**src/rtl/cmp_accum_if.sv**
```systemverilog
// Result handshake between cmp_accum and the digital back end.
// master: producer side (cmp_accum); slave: consumer side (register bank / filter).
interface cmp_accum_if #(
   parameter int unsigned CW = 5
);
   logic [CW-1:0] code;
   logic          code_valid;
   logic          code_ready;
   logic          ovr;

   modport master (
      output code,
      output code_valid,
      output ovr,
      input  code_ready
   );

   modport slave (
      input  code,
      input  code_valid,
      input  ovr,
      output code_ready
   );
endinterface

```
**src/rtl/cmp_accum.sv**
```systemverilog
// Comparator decision accumulator.
// Synchronizes the raw comparator output, chopper-demodulates one decision per rising
// edge of sample, counts ones over a window of WINDOW decisions and offers the count
// as a code on a valid/ready handshake. A completed window that cannot be delivered
// is dropped and flagged with a one-cycle ovr pulse.
// Optional feature: define CMP_PHASE_CHK_EN to enable the sticky phase_err check
// (cmp_p1 == cmp_p2 at a strobe). Without it phase_err is tied to 0.
module cmp_accum #(
   parameter int unsigned WINDOW = 16
) (
   input  logic        clk,
   input  logic        reset,
   input  logic        enable,
   input  logic        cmp_p1,
   input  logic        cmp_p2,
   input  logic        sample,
   input  logic        cmp_out,
   cmp_accum_if.master out_if,
   output logic        phase_err
);

   localparam int unsigned CW = $clog2(WINDOW + 1);
   localparam int unsigned NW = $clog2(WINDOW);
   localparam logic [NW-1:0] LastIdx = NW'(WINDOW - 1);

   typedef enum logic [0:0] {StIdle, StAcc} state_e;

   state_e        state_q, state_d;
   logic          cmp_meta_q, cmp_s_q;
   logic          sample_q;
   logic [CW-1:0] acc_q, acc_d;
   logic [NW-1:0] n_q, n_d;
   logic [CW-1:0] code_q, code_d;
   logic          valid_q, valid_d;
   logic          ovr_q, ovr_d;

   logic          strobe;
   logic          dec;
   logic          complete;
   logic [CW-1:0] result;

   assign strobe = sample & ~sample_q;
   // p2 phase inverts the comparator polarity; undo it here
   assign dec    = cmp_s_q ^ cmp_p2;
   // acc_q never exceeds WINDOW-1 before the add, so the sum fits in CW bits
   assign result = acc_q + {{(CW - 1){1'b0}}, dec};

   // Synchronizer, sample edge detector and all state registers
   always_ff @(posedge clk or posedge reset) begin
      if (reset) begin
         cmp_meta_q <= 1'b0;
         cmp_s_q    <= 1'b0;
         sample_q   <= 1'b0;
         state_q    <= StIdle;
         acc_q      <= '0;
         n_q        <= '0;
         code_q     <= '0;
         valid_q    <= 1'b0;
         ovr_q      <= 1'b0;
      end else begin
         cmp_meta_q <= cmp_out;
         cmp_s_q    <= cmp_meta_q;
         sample_q   <= sample;
         state_q    <= state_d;
         acc_q      <= acc_d;
         n_q        <= n_d;
         code_q     <= code_d;
         valid_q    <= valid_d;
         ovr_q      <= ovr_d;
      end
   end

   // FSM next state and window accumulation
   always_comb begin
      state_d  = state_q;
      acc_d    = acc_q;
      n_d      = n_q;
      complete = 1'b0;
      unique case (state_q)
         StIdle: begin
            // strobes ignored here; acc/n are already clear
            if (enable) begin
               state_d = StAcc;
            end
         end
         StAcc: begin
            if (!enable) begin
               // drop the partial window; IDLE wins over a coincident strobe
               state_d = StIdle;
               acc_d   = '0;
               n_d     = '0;
            end else if (strobe) begin
               if (n_q == LastIdx) begin
                  complete = 1'b1;
                  acc_d    = '0;
                  n_d      = '0;
               end else begin
                  acc_d = result;
                  n_d   = n_q + NW'(1);
               end
            end
         end
         default: begin
            state_d = StIdle;
            acc_d   = '0;
            n_d     = '0;
         end
      endcase
   end

   // Result handshake: load on free slot or same-cycle consume, else drop and flag
   always_comb begin
      code_d  = code_q;
      valid_d = valid_q;
      ovr_d   = 1'b0;
      if (complete) begin
         if (!valid_q || out_if.code_ready) begin
            code_d  = result;
            valid_d = 1'b1;
         end else begin
            ovr_d = 1'b1;
         end
      end else if (valid_q && out_if.code_ready) begin
         valid_d = 1'b0;
      end
   end

   assign out_if.code       = code_q;
   assign out_if.code_valid = valid_q;
   assign out_if.ovr        = ovr_q;

`ifdef CMP_PHASE_CHK_EN
   logic phase_err_q, phase_err_d;

   // Sticky flag: non-complementary phases seen at any strobe
   always_comb begin
      phase_err_d = phase_err_q;
      if (strobe && (cmp_p1 == cmp_p2)) begin
         phase_err_d = 1'b1;
      end
   end

   // Phase error flag register
   always_ff @(posedge clk or posedge reset) begin
      if (reset) begin
         phase_err_q <= 1'b0;
      end else begin
         phase_err_q <= phase_err_d;
      end
   end

   assign phase_err = phase_err_q;
`else
   logic unused_cmp_p1;
   assign unused_cmp_p1 = cmp_p1;
   assign phase_err     = 1'b0;
`endif

endmodule

```
**src/flat_wrapper.sv**
```systemverilog
// flat-port wrapper written by rule: the top's interface ports become plain ports
module cmp_accum_flat 
#(
   parameter int unsigned WINDOW = 16
)
  (clk, reset, enable, cmp_p1, cmp_p2, sample, cmp_out, phase_err, out_if_code, out_if_code_valid, out_if_ovr, out_if_code_ready);
  cmp_accum_if #(.CW(5)) out_if_i ();
  input  logic clk;
  input  logic reset;
  input  logic enable;
  input  logic cmp_p1;
  input  logic cmp_p2;
  input  logic sample;
  input  logic cmp_out;
  output logic phase_err;
  output wire logic [$bits(out_if_i.code)-1:0] out_if_code;
  output wire logic [$bits(out_if_i.code_valid)-1:0] out_if_code_valid;
  output wire logic [$bits(out_if_i.ovr)-1:0] out_if_ovr;
  input wire logic [$bits(out_if_i.code_ready)-1:0] out_if_code_ready;
  assign out_if_code = out_if_i.code;
  assign out_if_code_valid = out_if_i.code_valid;
  assign out_if_ovr = out_if_i.ovr;
  assign out_if_i.code_ready = out_if_code_ready;
  cmp_accum #(.WINDOW(WINDOW)) u_core (.clk(clk), .reset(reset), .enable(enable), .cmp_p1(cmp_p1), .cmp_p2(cmp_p2), .sample(sample), .cmp_out(cmp_out), .out_if(out_if_i), .phase_err(phase_err));
endmodule
```
**config.mk**
```make
export PLATFORM = asap7
export DESIGN_NAME = cmp_accum_flat
export DESIGN_NICKNAME = d
export VERILOG_FILES = /design/src/rtl/cmp_accum_if.sv /design/src/rtl/cmp_accum.sv /design/src/flat_wrapper.sv
export SDC_FILE = /design/constraint.sdc
export NUM_CORES = 1
export LEC_CHECK = 0
export BUFFER_PORTS_ARGS = -buffer_cell BUFx2_ASAP7_75t_R
export CORE_ASPECT_RATIO = 0.8
export CORE_MARGIN = 2
export CORE_UTILIZATION = 40
export CORNER = TC
export CTS_CLUSTER_DIAMETER = 15
export DETAILED_ROUTE_END_ITERATION = 16
export MAX_ROUTING_LAYER = M5
export PLACE_DENSITY = 0.73
export SLEW_MARGIN = 20
export SYNTH_ARGS = -nofsm -noshare
export SYNTH_HDL_FRONTEND = slang
export SYNTH_SLANG_ARGS = --single-unit
```
**constraint.sdc**
```tcl
# times in ps, capacitances in fF
create_clock -name clk -period 280 [get_ports clk]
set_clock_uncertainty 20 [all_clocks]
set_input_delay 56 -clock clk [delete_from_list [all_inputs] [get_ports clk]]
set_output_delay 56 -clock clk [all_outputs]
set_load 3 [all_outputs]
```
==> reports/results.ini, run 1 <==
[placed_design]
post-place-ws_ps=3.28
place_inst=181
portBuffers=13
place_congestion=0.531
place.detailed.hpwl_um=195

[cts]
cts_max_path_buffers=2
insertion_delay_ps=46
cts.sinks=20
clkTransAtPathRegs_ps=33
cts_max_level=1
postCtsSetupRepairBufs=0
numCtsBuffers=3
cts_tree=built
clock_tree.root_cell=BUFx2

[floorplanning]
die_x_um=11.0
initial_core_util_pct=41.8
core_um2=37.0
rows=20
dieArea_um2=105
ios=16
die_h_um=9.56

[timing]
fin_crit_sh_pct=97.3
max_freq_mhz=3670
max_slew_margin_pct=46.3
setup_ws_ps=7.59
rsz0062_at_grt=false
maxSlewViolCount=0
setup_viol=0
period_minus_slack_ps=272
worst_pin_slew_ps=172
finalSetupTns_ps=0
hold_violations=0

[critical_path]
cp_num_buf_inv=0
worstRegToRegCells=4
worst_setup_path_end_kind=flop
path_class=reg -> reg
arrival_ps=286
cp_slowest_cell=OR5x2
max_stage_delay_ps=76
crit_chain=OR4x2 > OR5x2 > NAND2x1 > OA21x2
crit_fanout=9
required_ps=294
startpoint_type=flop
r2r_start=u_core.n_q[2]$_DFFE_PP0P_
rrSetupSlack_ps=8
r2r-end=u_core.out_if.code[1]$_DFFE_PP0P_
path_delay_family=simple AND/OR/NAND/NOR gates

[pwr]
vdd_drop_max_uv=1860
p_leak_uw=0.0142
power_density_nw_per_um2=6710

[logic_synthesis]
synthCells=107
synth_compound_area_share_pct=15.7
synth-xor-area-share_pct=6.22
async_flop_share_pct=100
ys_seq_elements=20
synth_top_area_share_pct=49.0
synth_area_leaders=DFFASRHQNx1, AO21x1, INVx1
synth_common_cells=INVx1, DFFASRHQNx1, AO21x1
ys.flop_type=DFFASRHQNx1
ys_seq_area_share_pct=49.0
ys_types=27
synth_area_um2=15.5
synth-simple-area-share_pct=19.2
synth_comb_area_leader=simple AND/OR/NAND/NOR gates
avgSynthCellArea_um2=0.145
synth.most_common_cell=INVx1
synthAdderAreaFrac_pct=0
synth_warnings=1
yosysTopAreaCell=DFFASRHQNx1

[finish]
drive_above_1_share_pct=31.1
num-fill-cells=187
diodes=0
regArea_um2=7.58
syn_to_final_growth_pct=23.1
multiInputGateArea_um2=6.39
fin_util_pct=51.4
fin_cells=188
nNetsFinal=158

[hold_path]
hold_class=in -> reg
hold-path-endpoint=u_core.cmp_meta_q$_DFF_PP0_
hold_start=cmp_out
holdPathStages=2

[routing]
wl_per_cell_um=1.35
num_vias=1043
drtAntennaViolNets=0
route.m3.wl_um=115
drt-vias-per-instance=5.55
wl_m4_um=27
wirelength_um=253
first_iter_violations=7
wl_m2_um=104
dr.pass1.iters=2
top_layer=M5
drc=0

[global_route]
grt_pass1_vias=896
grt_pass1_wl_um=399
grt.total_usage_pct=3.83
grt-ovfl-total=0
grt_max_degree=21

[job]
drv_cap=0

[status]
status=finished clean

[where the power goes]
group          total, µW  switching (µW)  leakage, µW  internal, µW
registers           65.0            3.16      0.00327          61.9
clock network       35.3            24.0     0.000205          11.2
logic               27.5            15.1       0.0107          12.4
total                128            42.3       0.0142          85.5
[routing by layer]
layer	GRT usage, %	vias to the layer above
M6	-	0
M1	-	413
M5	0.529	0
M2	6.26	581
M3	5.37	44
M4	2.20	5
M7	-	-
[timing repair]
item / 4_1_cts / 5_1_grt
hold endpoints to repair: 3 / 1
setup endpoints to repair: 3 / 0
gates resized for setup: 1 / 0
hold buffers: 3 / 1
[through the flow]
stage,power [µW],hold WS (ps),area (µm²)
after CTS,128,0.173,19.0
after global routing,132,1.38,19.0
after detailed placement,93.4,29.3,18.5
after global placement,92.9,27.9,18.5
final,128,3.76,19.0
after floorplan,87.4,25.6,16.3
[cell usage in the layout, fill, tap and decap left out]
| master | synthesis | final |
|---|---|---|
| INVx1 | 21 | 21 |
| BUFx2 | 3 | 20 |
| DFFASRHQNx1 | 20 | 20 |
| TIEHIx1 | 1 | 20 |
| AO21x1 | 14 | 14 |
| BUFx3 | 0 | 7 |
| NAND2x1 | 5 | 5 |
| XNOR2x2 | 5 | 5 |
| OA21x2 | 5 | 5 |
| OAI21x1 | 4 | 4 |
| NOR2x1 | 4 | 4 |
| OR3x1 | 3 | 3 |
| OR4x2 | 2 | 2 |
| AND5x1 | 2 | 2 |
| AND3x1 | 2 | 2 |
| AND4x1 | 2 | 2 |
| OA211x2 | 1 | 1 |
| OR5x2 | 0 | 1 |
| XOR2x2 | 1 | 1 |
| OR5x1 | 2 | 1 |
| AND5x2 | 1 | 1 |
| OR4x1 | 1 | 1 |
| OR2x2 | 1 | 1 |
| OR2x4 | 1 | 1 |
| AND2x2 | 1 | 1 |
| AO32x1 | 1 | 1 |
| NOR3x1 | 1 | 1 |
| TIELOx1 | 1 | 1 |
[flip-flops by register name (all words and copies together) (netlist names)]
signal	flops
u_core.n_q	4
u_core.sample_q	1
u_core.cmp_s_q	1
u_core.out_if.ovr	1
u_core.out_if.code	5
u_core.state_q	1
u_core.out_if.code_valid	1
u_core.acc_q	5
u_core.cmp_meta_q	1
[cell type report]
cell class	instances	area share (%)
clock buffers	3	1.15
inverters	21	4.82
multi-input cells	59	33.5
flip-flops and latches	20	39.8
well taps	40	6.13
tie cells	21	4.82
repair buffers	24	9.72
[how the worst max path moves through the flow]
| stage | from | cells past startpoint | slack (ps) | endpoint |
|---|---|---|---|---|
| after floorplan | u_core.n_q[0]$_DFFE_PP0P_ | 6 | 6 | u_core.out_if.code[1]$_DFFE_PP0P_ |
| after global placement | u_core.n_q[2]$_DFFE_PP0P_ | 4 | 4 | u_core.out_if.code[1]$_DFFE_PP0P_ |
| after detailed placement | u_core.n_q[0]$_DFFE_PP0P_ | 4 | 3 | u_core.out_if.code[1]$_DFFE_PP0P_ |
| after CTS | u_core.n_q[2]$_DFFE_PP0P_ | 4 | 9 | u_core.out_if.code[1]$_DFFE_PP0P_ |
| after global routing | u_core.n_q[1]$_DFFE_PP0P_ | 4 | 2 | u_core.out_if.code[2]$_DFFE_PP0P_ |
| final | u_core.n_q[2]$_DFFE_PP0P_ | 4 | 8 | u_core.out_if.code[1]$_DFFE_PP0P_ |
[cell families after synthesis]
logic type | after synthesis
simple gates | 28
buf+inv | 26
compound gates | 25
flops | 20
xor+xnor | 6
other cells | 2
[worst register-to-register path, stage by stage, from the launching register on]
cell	delay [ps]
DFFASRHQNx1	69
OR4x2	50
OR5x2	77
NAND2x1	22
OA21x2	23
(Power assumes the default switching activity.)
==> run 2, diff against run 1 <==
--- a/config.mk
+++ b/config.mk
@@ -8,12 +8,12 @@
 export BUFFER_PORTS_ARGS = -buffer_cell BUFx2_ASAP7_75t_R
 export CORE_ASPECT_RATIO = 0.8
 export CORE_MARGIN = 2
-export CORE_UTILIZATION = 40
+export CORE_UTILIZATION = 51
 export CORNER = TC
 export CTS_CLUSTER_DIAMETER = 15
 export DETAILED_ROUTE_END_ITERATION = 16
 export MAX_ROUTING_LAYER = M5
-export PLACE_DENSITY = 0.73
+export PLACE_DENSITY = 0.86
 export SLEW_MARGIN = 20
 export SYNTH_ARGS = -nofsm -noshare
 export SYNTH_HDL_FRONTEND = slang
==> run 2 against run 1 <==
- global-route usage rose by 1.0 points
- sequential power about the same
- final cell count is 3.2% lower
- count of clock-buffer cells in the layout rose by 1
- sequential share of layout area grew 0.12 points
- combinational power up 1%
- die area shrank 13%
- register-to-register slack got worse by 3 ps
- setup slack lost 3.2 ps
- largest power group unchanged
==> reports/results.ini, run 2 (synthesized netlist as in run 1, its figures left out) <==
[cts]
cts_max_level=1
numCtsBuffers=3
cts_max_path_buffers=2
clock_tree.root_cell=BUFx2
cts.sinks=20
cts_tree=built
clkTransAtPathRegs_ps=35
insertion_delay_ps=47

[global_route]
grt_max_degree=21
grt_pass1_wl_um=440
grt_pass1_vias=987
grt-ovfl-total=0
grt.total_usage_pct=4.85

[timing]
hold_violations=0
fin_crit_sh_pct=98.4
holdWs_ps=6.90
finalSetupTns_ps=0
max_freq_mhz=3630
worst_pin_slew_ps=170
max_slew_margin_pct=46.9
period_minus_slack_ps=276
maxSlewViolCount=0
setup_viol=0
rsz0062_at_grt=false

[routing]
first_iter_violations=51
num_vias=1045
wirelength_um=266
drt-vias-per-instance=5.74
dr.pass1.iters=2
drc=0
wl_per_cell_um=1.46
drtAntennaViolNets=0

[finish]
diodes=0
final_cell_mix=INVx1, BUFx2, DFFASRHQNx1, TIEHIx1, AO21x1
drive_above_1_share_pct=30.4
syn_to_final_growth_pct=22.7
num-fill-cells=139
fin_util_pct=67.8
nNetsFinal=157
multiInputGateArea_um2=6.37
regArea_um2=7.58

[floorplanning]
ios=16
die_h_um=8.93
initial_core_util_pct=55.2
core_um2=28.0
rows=17
die_x_um=10.2
dieArea_um2=90.7

[placed_design]
place.detailed.hpwl_um=198
portBuffers=13
place_congestion=0.533

[hold_path]
hold_class=in -> reg
hold_start=sample
holdPathStages=2
hold-path-endpoint=u_core.sample_q$_DFF_PP0_

[critical_path]
worst_setup_path_end_kind=flop
path_class=reg -> reg
worstRegToRegCells=5
required_ps=291
r2r-end=u_core.out_if.code[4]$_DFFE_PP0P_
startpoint_type=flop
crit_fanout=10
rrSetupSlack_ps=4
r2r_start=u_core.n_q[2]$_DFFE_PP0P_
arrival_ps=287

[pwr]
vdd_drop_max_uv=1780
power_density_nw_per_um2=7480
p_leak_uw=0.0143

[status]
status=finished clean

[job]
drv_cap=0

-- run 2: critical path: stages, from the launching register on --
cell	delay, ps
DFFASRHQNx1	68
OR4x2	55
OR5x1	53
BUFx6f	26
NAND2x1	12
OA21x2	23
-- run 2: through the flow --
stage | area [µm²] | total power, µW | setup slack (ps) | instances
after floorplan | 16.3 | 87.4 | 5.79 | 126
after global placement | 18.1 | 92.8 | 13.7 | 172
after detailed placement | 18.1 | 93.8 | 9.79 | 172
after CTS | 18.8 | 142 | 2.60 | 181
after global routing | 19.0 | 147 | 0.0277 | 182
final | 19.0 | 142 | 4.36 | 182
-- run 2: area by class of cell --
type	instances	area share, %
sequential	20	39.9
multi-input combinational	59	33.6
timing repair buffer	23	9.52
tap	34	5.22
inverter	21	4.84
tie	21	4.84
clock buffer	4	2.07
-- run 2: what timing repair did --
| item | in CTS | in global routing |
|---|---|---|
| setup buffers | 0 | 1 |
| endpoints found under the setup margin | 0 | 4 |
| hold buffers | 5 | 0 |
| hold endpoints to repair | 4 | 0 |
| resized for setup | 0 | 2 |
-- run 2: where the power goes --
| part | leakage (µW) | switching [µW] | internal, µW | total (µW) |
|---|---|---|---|---|
| clock | 0.000443 | 25.9 | 23.0 | 48.9 |
| combinational | 0.0105 | 15.3 | 12.6 | 27.9 |
| sequential | 0.00327 | 3.34 | 61.8 | 65.2 |
-- run 2: worst max path at each step --
stage / from / endpoint / slack (ps) / cells past startpoint
final: u_core.n_q[2]$_DFFE_PP0P_ / u_core.out_if.code[4]$_DFFE_PP0P_ / 4 / 5
after global routing: u_core.n_q[2]$_DFFE_PP0P_ / u_core.out_if.code[4]$_DFFE_PP0P_ / 0.03 / 5
after CTS: u_core.n_q[3]$_DFFE_PP0P_ / u_core.out_if.code[1]$_DFFE_PP0P_ / 3 / 5
after detailed placement: u_core.n_q[3]$_DFFE_PP0P_ / u_core.out_if.code[3]$_DFFE_PP0P_ / 10 / 5
after global placement: u_core.n_q[3]$_DFFE_PP0P_ / u_core.out_if.code[2]$_DFFE_PP0P_ / 14 / 5
after floorplan: u_core.n_q[0]$_DFFE_PP0P_ / u_core.out_if.code[1]$_DFFE_PP0P_ / 6 / 6
-- run 2: routing by layer --
layer / part of all wire [%] / GRT usage [%] / vias to the layer above / wire length, µm
M7: 0 / - / - / 0
M6: 0 / - / 0 / 0
M5: 1.9 / 0.656 / 0 / 5
M4: 11 / 2.63 / 8 / 28
M3: 50 / 7.65 / 49 / 133
M2: 37 / 7.19 / 576 / 98
M1: - / - / 412 / -
==> run 3, diff against run 2 <==
--- a/config.mk
+++ b/config.mk
@@ -5,6 +5,7 @@
 export SDC_FILE = /design/constraint.sdc
 export NUM_CORES = 1
 export LEC_CHECK = 0
+export ABC_AREA = 1
 export BUFFER_PORTS_ARGS = -buffer_cell BUFx2_ASAP7_75t_R
 export CORE_ASPECT_RATIO = 0.8
 export CORE_MARGIN = 2
==> run 3 against run 2 <==
- final area decreased by 2.2%
- synthesized area decreased by 1.2%
- die area down 0.72%
- first-iteration DRC count down 90%
- clock power shrank 19%
- via count decreased by 15%
- critical endpoint is now u_core.out_if.code[2]$_DFFE_PP0P_
- largest cell class unchanged
==> reports/results.ini, run 3 <==
[status]
status=finished clean

[finish]
drive_above_1_share_pct=29.9
syn_to_final_growth_pct=21.5
mostFrequentLayoutCell=BUFx2
num-fill-cells=152
multiInputGateArea_um2=6.37
final_cell_area_um2=18.6
diodes=0
final_cell_mix=BUFx2, INVx1, DFFASRHQNx1, TIEHIx1, NAND2x1
regArea_um2=7.58
nNetsFinal=146

[timing]
period_minus_slack_ps=259
finalSetupTns_ps=0
setup_ws_ps=20.9
hold_violations=0
holdWs_ps=3.89
setup_viol=0
rsz0062_at_grt=false
max_freq_mhz=3860
fin_crit_sh_pct=92.5
max_slew_margin_pct=48.5
maxSlewViolCount=0
worst_pin_slew_ps=165

[cts]
clkTransAtPathRegs_ps=37
insertion_delay_ps=48
clock_tree.root_cell=BUFx2
cts_max_level=1
cts_tree=built
cts.sinks=20
numCtsBuffers=3
cts_max_path_buffers=2

[job]
drv_cap=0

[floorplanning]
dieArea_um2=90.0
rows=17
core_um2=27.8
ios=16
die_h_um=8.90
die_x_um=10.1
initial_core_util_pct=55.0

[global_route]
grt.total_usage_pct=4.47
grt_pass1_vias=894
grt-ovfl-total=0
grt_max_degree=21
grt_pass1_wl_um=396

[routing]
drt-vias-per-instance=5.19
wl_per_cell_um=1.31
dr.pass1.iters=4
drc=0
num_vias=887
wirelength_um=224
first_iter_violations=5
drtAntennaViolNets=0

[placed_design]
post-place-ws_ps=22.2
portBuffers=13
place.detailed.hpwl_um=183
place_congestion=0.543
place_area_um2=17.9

[logic_synthesis]
synth_area_um2=15.3
ys.flop_type=DFFASRHQNx1
avgSynthCellArea_um2=0.156
synth_common_cells=DFFASRHQNx1, INVx1, NAND2x1
synthCells=98
async_flop_share_pct=100
synth_warnings=1
ys_seq_area_share_pct=49.6
ys_types=26
synth_area_leaders=DFFASRHQNx1, XOR2x2, INVx1
ys_seq_elements=20
yosysTopAreaCell=DFFASRHQNx1
synth_top_area_share_pct=49.6

[critical_path]
worst_setup_path_end_kind=flop
required_ps=289
path_class=reg -> reg
startpoint_type=flop
arrival_ps=268
crit_fanout=10

[hold_path]
hold_class=in -> reg

[pwr]
power_density_nw_per_um2=6160
p_leak_uw=0.0121
vdd_drop_max_uv=1420

run 3: worst paths after layout:
path,start,end,slack (ps),cells past startpoint
min reg2reg,u_core.cmp_meta_q$_DFF_PP0_,u_core.cmp_s_q$_DFF_PP0_,25,1
min in group asynchronous,reset,u_core.cmp_meta_q$_DFF_PP0_,20,2
max,u_core.n_q[0]$_DFFE_PP0P_,u_core.out_if.code[2]$_DFFE_PP0P_,21,7
min,enable,u_core.state_q$_DFF_PP0_,4,2
max reg2reg,u_core.n_q[0]$_DFFE_PP0P_,u_core.out_if.code[2]$_DFFE_PP0P_,21,7
max in group asynchronous,reset,u_core.acc_q[2]$_DFFE_PP0P_,185,2
run 3: cell type report:
type / count / share of cell area [%]
tie cells: 21 / 4.95
inverters: 23 / 5.89
flip-flops and latches: 20 / 40.8
well taps: 34 / 5.34
multi-input cells: 51 / 34.3
clock buffers: 3 / 1.18
clock inverters: 1 / 0.393
repair buffers: 18 / 7.07
run 3: through the flow:
step	util, %	instances	power [µW]
floorplan	-	117	72.7
global placement	64.5	162	75.1
detailed placement	64.5	162	75.7
CTS	66.6	170	115
global route	66.9	171	119
finish	66.9	171	114
run 3: what timing repair did:
item	CTS	global route
endpoints found under the setup margin	0	0
resized for setup	0	0
endpoints found under the hold margin	3	1
hold buffers	4	1
setup buffers	0	0
run 3: kinds of logic after synthesis:
family | share of synthesized area, %
AO/OA/AOI/OAI | 14.0
XOR/XNOR | 7.35
buffers and inverters | 8.11
flip-flops | 49.6
other | 0.573
AND/OR/NAND/NOR | 20.3
run 3: worst max-delay path: stages (launching register included):
cell	delay, ps
DFFASRHQNx1	84
NOR2x2	20
NAND2x2	14
NOR2x2	19
INVx4	13
NOR3x2	32
NOR2x1	21
AOI21x1	15
run 3: metal layers:
layer | vias up | GRT usage [%] | routed length (µm)
M4 | 6 | 2.38 | 23
M1 | 353 | - | -
M7 | - | - | 0
M5 | 0 | 0.754 | 3
M2 | 497 | 6.72 | 85
M6 | 0 | - | 0
M3 | 31 | 6.88 | 110
run 3: power by group:
part	total [µW]	switching [µW]	internal (µW)
Clock	39.5	26.9	12.6
Combinational	17.3	10.5	6.82
Sequential	57.5	2.41	55.1
Total	114	39.8	74.6
